===== src/rtl/partial_stim_driver.sv =====
// partial_stim_driver: streams test vectors from a small FIFO onto the inputs of an
// extracted partial circuit. Each vector is held for rep+1 cycles, and vectors follow
// one another without gaps while run is high. All outputs come from registers.
//
// state   | meaning
// --------+-----------------------------------------------------------
// S_IDLE  | nothing applied; outputs hold the last vector, drive_valid low
// S_APPLY | a vector is being applied; rep_cnt counts its remaining cycles
module partial_stim_driver #(
  parameter int DEPTH = 4,
  parameter int CNT_W = 8
) (
  input  logic                     CLK,
  input  logic                     ASYNCRESETN,
  input  logic                     vec_valid,
  output logic                     vec_ready,
  input  logic [11:0]              vec_data,
  input  logic                     run,
  output logic [1:0]               I0,
  output logic [1:0]               reg0_in,
  output logic [1:0]               reg1_in,
  output logic [3:0]               lifted,
  output logic                     drive_valid,
  output logic                     done,
  output logic [CNT_W-1:0]         vec_count,
  output logic [$clog2(DEPTH):0]   level
);

  localparam int AW = $clog2(DEPTH);
  localparam logic [AW:0] FULL_LVL = (AW+1)'(DEPTH);

  typedef enum logic {
    S_IDLE  = 1'b0,
    S_APPLY = 1'b1
  } state_t;

  // FIFO storage and bookkeeping
  logic [11:0]      mem [DEPTH];
  logic [AW-1:0]    wr_ptr;
  logic [AW-1:0]    rd_ptr;
  logic [AW:0]      count;
  logic [AW:0]      count_nxt;
  logic             ready_r;
  logic             push;
  logic             pop;
  logic             empty;
  logic [11:0]      head;

  // Sequencer (first stage, internal)
  state_t           state;
  logic [1:0]       rep_cnt;
  logic [9:0]       cur_vec;
  logic             done_s1;
  logic [CNT_W-1:0] load_cnt;
  logic             load;

  // ready is a register, so it never reacts to a same-cycle pop
  assign push      = vec_valid && ready_r;
  assign empty     = (count == '0);
  assign head      = mem[rd_ptr];
  assign vec_ready = ready_r;
  assign level     = count;

  // a new entry is taken from IDLE, or on the last cycle of the current entry
  assign load = run && !empty && ((state == S_IDLE) || (rep_cnt == 2'd0));
  assign pop  = load;

  // next occupancy, used to register the ready flag alongside the count
  always_comb begin
    count_nxt = count;
    if (push && !pop) begin
      count_nxt = count + 1'b1;
    end else if (!push && pop) begin
      count_nxt = count - 1'b1;
    end
  end

  // FIFO data array; contents need no reset since occupancy gates every read
  always_ff @(posedge CLK) begin
    if (push) begin
      mem[wr_ptr] <= vec_data;
    end
  end

  // FIFO pointers, occupancy and ready flag
  always_ff @(posedge CLK or negedge ASYNCRESETN) begin
    if (!ASYNCRESETN) begin
      wr_ptr  <= '0;
      rd_ptr  <= '0;
      count   <= '0;
      ready_r <= 1'b1;
    end else begin
      if (push) begin
        wr_ptr <= wr_ptr + 1'b1;
      end
      if (pop) begin
        rd_ptr <= rd_ptr + 1'b1;
      end
      count   <= count_nxt;
      ready_r <= (count_nxt != FULL_LVL);
    end
  end

  // sequencer: loads entries, counts repeat cycles, flags the return to idle
  always_ff @(posedge CLK or negedge ASYNCRESETN) begin
    if (!ASYNCRESETN) begin
      state    <= S_IDLE;
      rep_cnt  <= 2'd0;
      cur_vec  <= '0;
      done_s1  <= 1'b0;
      load_cnt <= '0;
    end else begin
      done_s1 <= 1'b0;
      if (load) begin
        state    <= S_APPLY;
        cur_vec  <= head[9:0];
        rep_cnt  <= head[11:10];
        load_cnt <= load_cnt + 1'b1;
      end else if (state == S_APPLY) begin
        if (rep_cnt != 2'd0) begin
          rep_cnt <= rep_cnt - 2'd1;
        end else begin
          state   <= S_IDLE;
          done_s1 <= 1'b1;
        end
      end
    end
  end

  // output register stage: gives the two-edge push-to-apply latency
  always_ff @(posedge CLK or negedge ASYNCRESETN) begin
    if (!ASYNCRESETN) begin
      I0          <= 2'd0;
      reg0_in     <= 2'd0;
      reg1_in     <= 2'd0;
      lifted      <= 4'd0;
      drive_valid <= 1'b0;
      done        <= 1'b0;
      vec_count   <= '0;
    end else begin
      I0          <= cur_vec[1:0];
      reg0_in     <= cur_vec[3:2];
      reg1_in     <= cur_vec[5:4];
      lifted      <= cur_vec[9:6];
      drive_valid <= (state == S_APPLY);
      done        <= done_s1;
      vec_count   <= load_cnt;
    end
  end

endmodule


===== config.mk =====
export PLATFORM = ihp-sg13g2
export DESIGN_NAME = partial_stim_driver
export DESIGN_NICKNAME = d
export VERILOG_FILES = /design/src/rtl/partial_stim_driver.sv
export SDC_FILE = /design/constraint.sdc
export NUM_CORES = 1
export LEC_CHECK = 0
export ABC_AREA = 1
export ABC_CLOCK_PERIOD_IN_PS = 1400
export BUFFER_PORTS_ARGS = -buffer_cell sg13g2_buf_4
export CELL_PAD_IN_SITES_DETAIL_PLACEMENT = 0
export CELL_PAD_IN_SITES_GLOBAL_PLACEMENT = 1
export CORE_MARGIN = 25
export CORE_UTILIZATION = 47
export DETAILED_ROUTE_END_ITERATION = 10
export GPL_TIMING_DRIVEN = 0
export MAX_ROUTING_LAYER = Metal4
export PLACE_DENSITY = 0.88
export SLEW_MARGIN = 15
export SYNTH_ARGS = -nofsm -noshare
export SYNTH_HDL_FRONTEND = slang
export SYNTH_SLANG_ARGS = --single-unit

===== constraint.sdc =====
create_clock -name CLK -period 1.4 [get_ports CLK]
set_input_delay 0.14 -clock CLK [delete_from_list [all_inputs] [get_ports CLK]]
set_output_delay 0.14 -clock CLK [all_outputs]
set_load 0.01 [all_outputs]

Word-level counts from Yosys, hierarchy flattened
Memories as Yosys holds them, arrays and structs flattened.
Cells that the tools add are included.
{"block": "word_totals", "latch_bits": 0, "input_bits": 16, "romBits": 0, "ram_bits": 48, "out_inout_bits": 24, "memories": 1, "reg_bits": 50}
{"memory": "mem", "words": 4, "width": 12, "read_ports": 1, "rd_ports_with_merged_regs": 0, "wr": 1, "line": "38", "text": "logic [11:0] mem [DEPTH];"}
{"block": "op_classes", "n_shift": 0, "mul": 0, "eq_ne": 1, "mux": 13, "reduce_logical": 15, "div_mod_pow": 0, "n_bitwise": 1, "magnitude_cmp": 0, "addsub": 6}
{"operator": "8-bit by 1-bit adder with 8-bit output, second input constant", "count": 1}
{"operator": "1-bit 2-to-1 mux", "count": 8}
{"operator": "2-bit 2-to-1 mux", "count": 3}
{"operator": "3-bit 2-to-1 mux", "count": 2}
{"operator": "2-bit nonzero test", "count": 3}
{"operator": "1-bit logical AND", "count": 5}
{"operator": "2-bit by 1-bit adder with 2-bit output, second input constant", "count": 2}
{"operator": "3-bit by 1-bit adder with 3-bit output, second input constant", "count": 1}
{"operator": "1-bit zero test", "count": 3}
{"operator": "3-bit zero test", "count": 1}
{"operator": "3-bit != test, second input constant", "count": 1}
{"operator": "3-bit by 1-bit subtractor with 3-bit output, second input constant", "count": 1}
{"operator": "2-bit zero test", "count": 1}
{"operator": "2-bit AND reduction", "count": 1}
{"operator": "2-bit by 1-bit subtractor with 2-bit output, second input constant", "count": 1}
{"operator": "1-bit logical OR", "count": 1}
{"operator": "1-bit inverter", "count": 1}

Longest topological paths before layout
Gate-level depths: netlist of run 1.
{"block": "depth", "word_depth": 8, "ltp_mapped": 9, "ltp_nobuf": 9}

Least setup slack after synthesis of run 1
No wires, ideal clock.
{"block": "synth_timing", "path_type": "register to register", "startpoint": "reg count[0], in the netlist level[0]", "endpoint": "reg load_cnt[7]", "t_arrival_ns": 0.917, "t_required_ns": 1.278, "path_stages_with_launch": 9, "n_path_buf": 0, "setup_ns": 0.122, "setup_slack_ns": 0.361, "path_cell_list": "dfrbpq_1 -> nor2_1 -> a21oi_2 -> nand2_2 -> inv_8 -> nand2_2 -> nor2b_2 -> nand2_2 -> xnor2_1"}
{"block": "synth_between", "elab_chain_cells": 4}
{"item": "start: declaration", "line": "41", "text": "logic [AW:0] count;"}
{"item": "start signal: assignment", "line": "99", "text": "count <= count_nxt;"}
{"item": "3-bit zero test", "line": "59", "text": "assign empty = (count == '0);"}
{"item": "1-bit zero test", "line": "65", "text": "assign load = run && !empty && ((state == S_IDLE) || (rep_cnt == 2'd0));"}
{"item": "1-bit logical AND (2 in series)", "line": "65"}
{"item": "end signal: assignment", "line": "118", "text": "load_cnt <= load_cnt + 1'b1;"}
{"item": "end: declaration", "line": "54", "text": "logic [CNT_W-1:0] load_cnt;"}
Every way passes these cells.
A chain may end at the register's enable or synchronous reset.

Worst setup path in the final report of run 1
{"block": "layout_timing", "startpoint": "reg count[0], in the netlist level[0]", "endpoint": "reg cur_vec[4]"}
{"block": "layout_between", "elab_chain_cells": 4}
{"item": "3-bit zero test", "line": "59"}
{"item": "1-bit zero test", "line": "65"}
{"item": "1-bit logical AND (2 in series)", "line": "65"}
{"item": "end signal: assignment", "line": "116", "text": "cur_vec <= head[9:0];"}
{"item": "end: declaration", "line": "52", "text": "logic [9:0] cur_vec;"}
Every way passes these cells.

==> impl_metrics.env, run 1 <==
export IMPL_r2r_end="cur_vec[4]"
export IMPL_slew_headroom_pct=90.8
export IMPL_crit_chain="nor2_1 > a21oi_2 > nand2_2 > buf_2 > inv_8 > buf_8 > buf_2 > mux2_1"
export IMPL_cts_max_path_buffers=2
export IMPL_cts_buffers=17
export IMPL_synth_cell_area_um2=7320
export IMPL_rsz0062_at_grt="false"
export IMPL_crit_type="reg2reg"
export IMPL_drt_vias_per_instance=5.54
export IMPL_overflow=0
export IMPL_min_from="vec_data[3]"
export IMPL_wl_per_cell_um=23.5
export IMPL_die_height_um=175
export IMPL_coreArea_um2=15000
export IMPL_syn2layout_area_growth_pct=21.9
export IMPL_p_per_area_nw_per_um2=1140
export IMPL_drc=0
export IMPL_cts_root_buf="buf_4"
export IMPL_postSynthAreaPerCell_um2=18.9
export IMPL_drv_slew=0
export IMPL_synth_cells=388
export IMPL_tightestPinTransition_ps=230
export IMPL_dpl_hpwl_mm=9.39
export IMPL_path_buf_inv=4
export IMPL_clock_sinks=98
export IMPL_place_congestion=0.635
export IMPL_track_usage_pct=7.98
export IMPL_cp_data_required_time_ps=1620
export IMPL_final_cell_count_no_fill=534
export IMPL_portBuffers=39
export IMPL_r2r_slack_ps=120
export IMPL_grt_pass1_wl_mm=20.0
export IMPL_die_x_um=175
export IMPL_die_area_um2=30500
export IMPL_finalClockSkew_ps=5.61
export IMPL_crit_fanout=8
export IMPL_tap_cells=0
export IMPL_hold_depth=3
export IMPL_grt_pass1_vias=3115
export IMPL_violations="max-fanout violations"
export IMPL_max_cap_violations=0
export IMPL_hold_path_endpoint="mem[0][3]"
export IMPL_finalCritPeriodShare_pct=91.1
export IMPL_hp_class="in2reg"
export IMPL_leakagePower_nw=436
export IMPL_fanout_violations=1
export IMPL_via_count=2959
export IMPL_layout_common_cells="dfrbpq_1 (98), o21ai_1 (83), nand2_1 (66), inv_1 (53), tiehi (48)"
export IMPL_ys_ff_latch=98
export IMPL_drive_gt1_share_pct=15.4
export IMPL_fmax_ghz=0.784
export IMPL_path_delay_family="buffers and inverters"
export IMPL_htree_levels=4
export IMPL_dpl_cell_count=501
export IMPL_synth_yosys_warnings=1
export IMPL_r2r_start="level[0]"
export IMPL_drtAntennaViolNets=0
export IMPL_clock_latency_ps=340
export IMPL_ir_drop_mv=21.0
export IMPL_antenna_cells=0
export IMPL_status="complete, but fails checks"
export IMPL_yosysSeqAreaShare_pct=65.6
export IMPL_grt_max_degree=17
export IMPL_ctsHoldBuffers=0
export IMPL_tns_ps=0
export IMPL_arrival_ps=1490
export IMPL_critPathMaxStageDelay_ps=240
export IMPL_startpoint_type="flip-flop"
export IMPL_hold_viol_final=0
export IMPL_final_common_cell="dfrbpq_1"
export IMPL_critPathMostFrequentCell="buf_2"
export IMPL_antenna_found_initial=0
export IMPL_first_iter_violations=144
export IMPL_yosys_cell_types_count=28
export IMPL_dr_pass1_iters=5
export IMPL_totalWireLength_mm=12.6
export IMPL_clk_pin_slew_ps=40
export IMPL_io_pins=40
export IMPL_ff2ff_path_depth=8
export IMPL_utilization_pct=59.3
export IMPL_initial_core_util_pct=48.7
export IMPL_std_cell_rows=32
export IMPL_cpMaxStageDelayCell="dfrbpq_1"
export IMPL_setup_violations_final=0
export IMPL_period_minus_slack_ps=1280
export IMPL_cp_end_kind="flip-flop"
export IMPL_nets=538
export IMPL_cts_tree="done"
sequential cells by signal (all words and copies together) (netlist names):
register,count
wr_ptr,2
reg0_in,2
done_s1,1
reg1_in,2
I0,2
rd_ptr,2
rep_cnt,2
done,1
lifted,4
load_cnt,8
drive_valid,1
vec_ready,1
mem,48
cur_vec,10
state,1
vec_count,8
level,3
metal layers:
layer | GRT usage (%) | wire length (µm)
Metal2 | 14.5 | 6670
Metal3 | 9.09 | 5640
Metal4 | 0 | 257
Metal5 | - | 0
worst max path at each step:
stage / start / to / slack (ps) / depth (start not counted)
floorplan: level[0] / load_cnt[7] / 360 / 8
CTS: level[0] / cur_vec[4] / 20 / 8
finish: level[0] / cur_vec[4] / 120 / 8
global placement: rd_ptr[0] / cur_vec[9] / 120 / 6
detailed placement: level[0] / cur_vec[4] / -40 / 8
global route: vec_ready / mem[1][5] / 20 / 8
synth_stat cells, drive strengths merged:
| cell type | n | area share [%] |
|---|---|---|
| buf | 18 | 2.2 |
| nor2b | 4 | 0.55 |
| tiehi | 1 | 0.099 |
| nand4 | 2 | 0.30 |
| nand2 | 70 | 7.1 |
| and2 | 1 | 0.12 |
| a21oi | 17 | 2.2 |
| dfrbpq | 98 | 66 |
| xor2 | 2 | 0.40 |
| nand2b | 1 | 0.12 |
| and3 | 1 | 0.17 |
| inv | 41 | 3.2 |
| a22oi | 1 | 0.15 |
| mux2 | 10 | 2.5 |
| o21ai | 83 | 10 |
| xnor2 | 8 | 1.6 |
| nand3 | 9 | 1.1 |
| nor4 | 1 | 0.15 |
| nor2 | 19 | 1.9 |
| a21o | 1 | 0.17 |
layout make-up:
cell class	count	area (µm²)
plain buffers	18	163
clock buffers	17	392
clock inverters	14	76.2
fillers	782	6120
inverters	41	238
multi-input cells	230	2110
flip-flops and latches	98	4800
tie cells	48	348
repair buffers	68	787
worst register-to-register path, stage delays in order (launching register included):
cell	delay, ps
dfrbpq_1	240
nor2_1	80
a21oi_2	140
nand2_2	90
buf_2	160
inv_8	60
buf_8	80
buf_2	130
mux2_1	180
through the flow:
stage | cell area (µm²) | hold WS, ps | worst slack [ps] | power [mW]
final | 8920 | 30.3 | 125 | 10.2
after global routing | 8920 | 16.4 | 17.6 | 10.7
after CTS | 8900 | 19.7 | 24.6 | 10.2
after detailed placement | 8420 | 184 | -37.2 | 8.59
after global placement | 8220 | 184 | 122 | 8.39
after floorplan | 7660 | 184 | 361 | 7.48
what timing repair did:
action                                  in CTS  in global routing
setup buffers                                0                  2
endpoints found under the setup margin       8                 36
gates resized for setup                      4                  3
pin swaps                                    0                  1
endpoints found under the hold margin        0                  0
where the power goes:
part | internal (mW) | total, mW | switching, mW
Combinational | 1.16 | 2.60 | 1.43
Sequential | 5.56 | 5.97 | 0.407
Clock | 0.893 | 1.59 | 0.694
Total | 7.62 | 10.2 | 2.53
cells by family (layout without fill, tap and decap cells):
kind of cell,after synthesis,in the layout,share of synthesized area (%)
simple gates,108,108,11.5
compound gates,102,102,12.8
flops,98,98,65.6
buf+inv,59,158,5.48
xor+xnor,10,10,1.98
mux,10,10,2.53
other cells,1,48,0.0992
Power figures use the tool's default switching activity.
==> run 2, diff against run 1 <==
--- a/config.mk
+++ b/config.mk
@@ -16,6 +16,7 @@
 export GPL_TIMING_DRIVEN = 0
 export MAX_ROUTING_LAYER = Metal4
 export PLACE_DENSITY = 0.88
+export REMOVE_ABC_BUFFERS = 1
 export SLEW_MARGIN = 15
 export SYNTH_ARGS = -nofsm -noshare
 export SYNTH_HDL_FRONTEND = slang
==> run 2 against run 1 <==
  * The run still ends with max-fanout violations unresolved
  * Core utilization decreased by 0.36 points
  * Global-route usage decreased by 0.26 points
  * Final cell count down 0.75%
  * Die area stayed put
==> impl_metrics.env, run 2 (same netlist as run 1, synthesis figures left out) <==
export IMPL_status="complete, but fails checks"
export IMPL_violations="max-fanout violations"
export IMPL_hold_depth=3
export IMPL_path_delay_family="simple AND/OR/NAND/NOR gates"
export IMPL_fillCellCount=779
export IMPL_rsz0062_at_grt="false"
export IMPL_drt_vias_per_instance=5.41
export IMPL_p_sw_share_pct=24.6
export IMPL_largest_register_ffs=48
export IMPL_htree_levels=4
export IMPL_crit_fanout=8
export IMPL_cts_max_path_buffers=2
export IMPL_wl_per_cell_um=22.5
export IMPL_syn2layout_area_growth_pct=21.1
export IMPL_first_iter_violations=163
export IMPL_overflow=0
export IMPL_io_pins=40
export IMPL_critPathMostFrequentCell="nand2_2"
export IMPL_die_x_um=175
export IMPL_critPathMaxStageDelay_ps=220
export IMPL_fanout_violations=1
export IMPL_totalWireLength_mm=11.9
export IMPL_antenna_cells=0
export IMPL_reg_top3="mem: 48 flops, cur_vec: 10 flops"
export IMPL_p_sw_mw=2.47
export IMPL_nets=534
export IMPL_tns_ps=0
export IMPL_antenna_found_initial=0
export IMPL_hold_viol_final=0
export IMPL_cpMaxStageDelayCell="dfrbpq_1"
export IMPL_portBuffers=39
export IMPL_layout_common_cells="dfrbpq_1 (97), o21ai_1 (83), nand2_1 (66), inv_1 (53), tiehi (48)"
export IMPL_fmax_ghz=0.790
export IMPL_seqPwrFrac_pct=59.5
export IMPL_grt_pass1_vias=2970
export IMPL_ir_drop_mv=14.5
export IMPL_dpl_instance_area_um2=8350
export IMPL_coreArea_um2=15000
export IMPL_setup_violations_final=0
export IMPL_drv_slew=0
export IMPL_cts_buffers=17
export IMPL_period_minus_slack_ps=1270
export IMPL_hp_class="in2reg"
export IMPL_die_height_um=175
export IMPL_cp_end_kind="flip-flop"
export IMPL_clock_sinks=98
export IMPL_cts_root_buf="buf_4"
export IMPL_dpl_hpwl_mm=8.96
export IMPL_initial_core_util_pct=48.7
export IMPL_arrival_ps=1490
export IMPL_grt_pass1_wl_mm=19.3
export IMPL_final_common_cell="dfrbpq_1"
export IMPL_crit_cells=9
export IMPL_crit_chain="o21ai_1 > nand2_2 > buf_4 > inv_8 > buf_4 > nand2_2 > nor2b_2 > nand2_2 > xnor2_1"
export IMPL_crit_type="reg2reg"
export IMPL_drive_gt1_share_pct=13.2
export IMPL_cp_data_required_time_ps=1620
export IMPL_leakagePower_nw=439
export IMPL_clock_latency_ps=340
export IMPL_tightestPinTransition_ps=223
export IMPL_drtAntennaViolNets=0
export IMPL_regMostFlops="mem"
export IMPL_slew_headroom_pct=91.1
export IMPL_drc=0
export IMPL_p_comb_share_pct=24.6
export IMPL_dr_pass1_iters=4
export IMPL_cts_tree="done"
export IMPL_path_buf_inv=3
export IMPL_tap_cells=0
export IMPL_std_cell_rows=32
export IMPL_clk_pin_slew_ps=40
export IMPL_p_per_area_nw_per_um2=1130
export IMPL_ctsHoldBuffers=0
export IMPL_power_internal_mw=7.58
export IMPL_max_cap_violations=0
export IMPL_track_usage_pct=7.72
export IMPL_startpoint_type="flip-flop"
export IMPL_ff2ff_path_depth=9
export IMPL_design_area_um2=8860
export IMPL_via_count=2865
export IMPL_die_area_um2=30500
export IMPL_clockPowerShare_pct=15.8
export IMPL_finalClockSkew_ps=4.07
export IMPL_finalCritPeriodShare_pct=90.4
export IMPL_grt_max_degree=17
export IMPL_place_congestion=0.621
==> run 2: worst reg2reg max path, stage by stage, from the launching register on <==
cell	delay, ps
dfrbpq_1	220
o21ai_1	210
nand2_2	110
buf_4	130
inv_8	30
buf_4	120
nand2_2	90
nor2b_2	80
nand2_2	60
xnor2_1	90
==> run 2: stage by stage <==
stage               utilization, %  setup WS, ps  hold WS, ps  power, mW  instances
finish                        58.9           134         29.2       10.0        530
global route                  58.9          15.0         11.7       10.6        530
CTS                           58.7          32.2         17.8       10.1        527
detailed placement            55.5          -186          187       8.47        496
global placement              53.6          -332          185       8.19        456
floorplan                        -           121          184       7.38        417
==> run 2: area by class of cell <==
class / count / area (µm²) / share of cell area [%]
tie cells: 48 / 348 / 3.93
flip-flops and latches: 98 / 4800 / 54.2
repair buffers: 82 / 894 / 10.1
multi-input cells: 230 / 2110 / 23.8
inverters: 41 / 238 / 2.68
clock buffers: 17 / 392 / 4.42
clock inverters: 14 / 76.2 / 0.860
==> run 2: final timing paths <==
kind / start / end / slack [ps]
setup / recovery: rep_cnt[0] / load_cnt[7] / 130
hold / removal: vec_data[4] / mem[3][4] / 30
setup reg to reg: rep_cnt[0] / load_cnt[7] / 130
hold reg to reg: done_s1 / done / 200
max in group asynchronous: ASYNCRESETN / lifted[2] / 490
min in group asynchronous: ASYNCRESETN / level[0] / 220
==> run 2: repair_timing <==
action / 4_1_cts / 5_1_grt
endpoints found under the setup margin: 12 / 6
setup buffers: 0 / 3
resized for setup: 3 / 4
pin swaps: 1 / 1
==> run 2: per-layer routing <==
layer	part of all wire, %	vias to the layer above	wire length [µm]	global-route usage (%)
Metal5	0	-	0	-
Metal1	-	1567	-	-
Metal4	2.1	0	251	0.0290
Metal2	56	1251	6680	14.8
Metal3	42	47	4980	8.23
==> run 2: power groups by stage <==
stage	Sequential, mW	Combinational, mW	Clock (mW)
global route	6.08	2.80	1.73
finish	5.98	2.48	1.59
CTS	5.99	2.47	1.62
detailed placement	6.02	2.45	0
global placement	6.01	2.18	0
floorplan	5.98	1.40	0
==> run 3, diff against run 2 <==
--- a/config.mk
+++ b/config.mk
@@ -7,15 +7,15 @@
 export LEC_CHECK = 0
 export ABC_AREA = 1
 export ABC_CLOCK_PERIOD_IN_PS = 1400
-export BUFFER_PORTS_ARGS = -buffer_cell sg13g2_buf_4
 export CELL_PAD_IN_SITES_DETAIL_PLACEMENT = 0
 export CELL_PAD_IN_SITES_GLOBAL_PLACEMENT = 1
 export CORE_MARGIN = 25
-export CORE_UTILIZATION = 47
+export CORE_UTILIZATION = 50
 export DETAILED_ROUTE_END_ITERATION = 10
+export DONT_BUFFER_PORTS = 1
 export GPL_TIMING_DRIVEN = 0
 export MAX_ROUTING_LAYER = Metal4
-export PLACE_DENSITY = 0.88
+export PLACE_DENSITY = 0.79
 export REMOVE_ABC_BUFFERS = 1
 export SLEW_MARGIN = 15
 export SYNTH_ARGS = -nofsm -noshare
==> run 3 against run 2 <==
  * The flow still finishes with violations (max-fanout violations)
  * Highest routed layer unchanged
  * Critical path depth did not move
  * Hold slack improved by 4.8 ps
  * Largest power group unchanged
  * Total power fell by 3.5%
==> impl_metrics.env, run 3 (same netlist as run 1, synthesis figures left out) <==
export IMPL_die_height_um=171
export IMPL_nets=503
export IMPL_ff2ff_path_depth=9
export IMPL_coreArea_um2=14100
export IMPL_path_buf_inv=5
export IMPL_dpl_instance_area_um2=7740
export IMPL_cts_tree="done"
export IMPL_track_usage_pct=7.59
export IMPL_cpMaxStageDelayCell="dfrbpq_1"
export IMPL_p_per_area_nw_per_um2=1140
export IMPL_die_x_um=171
export IMPL_reg_top3="mem: 48 flops, cur_vec: 10 flops"
export IMPL_drtAntennaViolNets=0
export IMPL_hold_path_endpoint="wr_ptr[0]"
export IMPL_power_mw=9.70
export IMPL_min_from="vec_valid"
export IMPL_fanout_violations=2
export IMPL_hold_viol_final=0
export IMPL_period_minus_slack_ps=1270
export IMPL_overflow=0
export IMPL_clock_sinks=98
export IMPL_clock_latency_ps=340
export IMPL_antenna_found_initial=0
export IMPL_status="complete, but fails checks"
export IMPL_crit_fanout=8
export IMPL_crit_start="rd_ptr[0]"
export IMPL_r2r_end="cur_vec[0]"
export IMPL_wl_per_cell_um=22.2
export IMPL_tap_cells=0
export IMPL_io_pins=40
export IMPL_cts_root_buf="buf_4"
export IMPL_cp_data_required_time_ps=1630
export IMPL_fillCellCount=697
export IMPL_hp_class="in2reg"
export IMPL_path_delay_family="buffers and inverters"
export IMPL_crit_type="reg2reg"
export IMPL_hold_slack_ps=34.0
export IMPL_critPathMostFrequentCell="buf_2"
export IMPL_drv_slew=0
export IMPL_critPathMaxStageDelay_ps=190
export IMPL_ir_drop_mv=14.4
export IMPL_totalWireLength_mm=11.1
export IMPL_drive_gt1_share_pct=7.41
export IMPL_setup_violations_final=0
export IMPL_max_cap_violations=0
export IMPL_finalClockSkew_ps=4.08
export IMPL_grt_pass1_vias=2913
export IMPL_finalCritPeriodShare_pct=90.5
export IMPL_drc=0
export IMPL_arrival_ps=1490
export IMPL_via_count=2738
export IMPL_grt_max_degree=51
export IMPL_cts_buffers=17
export IMPL_violations="max-fanout violations"
export IMPL_hold_depth=2
export IMPL_rsz0062_at_grt="false"
export IMPL_die_area_um2=29200
export IMPL_first_iter_violations=140
export IMPL_crit_chain="buf_2 > inv_1 > buf_1 > buf_2 > buf_2 > a21oi_1 > o21ai_1 > o21ai_1 > mux2_2"
export IMPL_drt_vias_per_instance=5.49
export IMPL_final_cell_count_no_fill=499
export IMPL_r2r_slack_ps=130
export IMPL_std_cell_rows=31
export IMPL_portBuffers=0
export IMPL_cp_end_kind="flip-flop"
export IMPL_fmax_ghz=0.789
export IMPL_syn2layout_area_growth_pct=16.5
export IMPL_tightestPinTransition_ps=204
export IMPL_place_congestion=0.613
export IMPL_regMostFlops="mem"
export IMPL_design_area_um2=8530
export IMPL_leakagePower_nw=405
export IMPL_dr_pass1_iters=4
export IMPL_dpl_cell_count=451
export IMPL_cts_max_path_buffers=2
export IMPL_initial_core_util_pct=51.8
export IMPL_startpoint_type="flip-flop"
export IMPL_antenna_cells=0
export IMPL_clk_pin_slew_ps=40
export IMPL_final_common_cell="dfrbpq_1"
export IMPL_dpl_hpwl_mm=8.09
export IMPL_r2r_start="rd_ptr[0]"
export IMPL_grt_pass1_wl_mm=18.0
export IMPL_slew_headroom_pct=91.9
export IMPL_layout_common_cells="dfrbpq_1 (96), o21ai_1 (83), nand2_1 (67), inv_1 (53), tiehi (48)"
export IMPL_htree_levels=4
export IMPL_largest_register_ffs=48
run 3: cell count changes in the layout (fill, tap and decap cells not counted):
| cell | before | now |
|---|---|---|
| buf_1 | 40 | 28 |
| buf_16 | 0 | 1 |
| buf_2 | 1 | 6 |
| buf_4 | 42 | 3 |
| dfrbpq_1 | 97 | 96 |
| dfrbpq_2 | 1 | 2 |
| dlygate4sd3_1 | 0 | 14 |
| nand2_1 | 66 | 67 |
| nand2_2 | 4 | 3 |
run 3: worst reg2reg max path, delay by kind of cell (launching register included):
kind | cells | stage delay (ps)
AOI/OAI and AO/OA | 3 | 220
buffers and inverters | 5 | 610
DFF | 1 | 190
muxes | 1 | 140
run 3: area by class of cell:
cell class                      instances  area (µm²)  area share, %
Multi-Input combinational cell        230        2110           24.7
Inverter                               41         238           2.79
Tie cell                               48         348           4.09
Clock inverter                         14        76.2          0.894
Sequential cell                        98        4800           56.3
Clock buffer                           17         392           4.60
Timing Repair Buffer                   51         561           6.57
run 3: worst max path at each step:
stage | end | slack, ps | depth (start not counted)
2_1_floorplan | mem[1][0] | 120 | 5
3_3_place_gp | mem[1][6] | -460 | 5
3_5_place_dp | load_cnt[7] | -160 | 10
4_1_cts | cur_vec[0] | 3 | 9
5_1_grt | cur_vec[2] | 30 | 9
6_report | cur_vec[0] | 130 | 9
run 3: where the power goes:
part           switching [mW]  internal [mW]
Clock                   0.687          0.893
Combinational            1.19          0.868
Sequential              0.490           5.57
run 3: layer usage:
layer / global-route usage (%) / share of wire [%] / wire length, µm
Metal2: 13.7 / 54 / 6030
Metal3: 8.76 / 45 / 4960
Metal4: 0 / 0.70 / 77
Metal5: - / 0 / 0
run 3: timing repair:
item                                    4_1_cts  5_1_grt
pin swaps                                     0        1
setup buffers                                 0        2
endpoints found under the setup margin       18       14
gates resized for setup                       4        8
hold buffers                                 13        2
endpoints found under the hold margin        99       50
run 3: metrics by stage:
step                      utilization, %  TNS, ps  worst slack [ps]
final                               60.4        0               133
after global routing                60.4        0              32.7
after CTS                           59.7        0              2.92
after detailed placement            54.8     -577              -159
after global placement              53.1   -15040              -456
after floorplan                        -        0               121
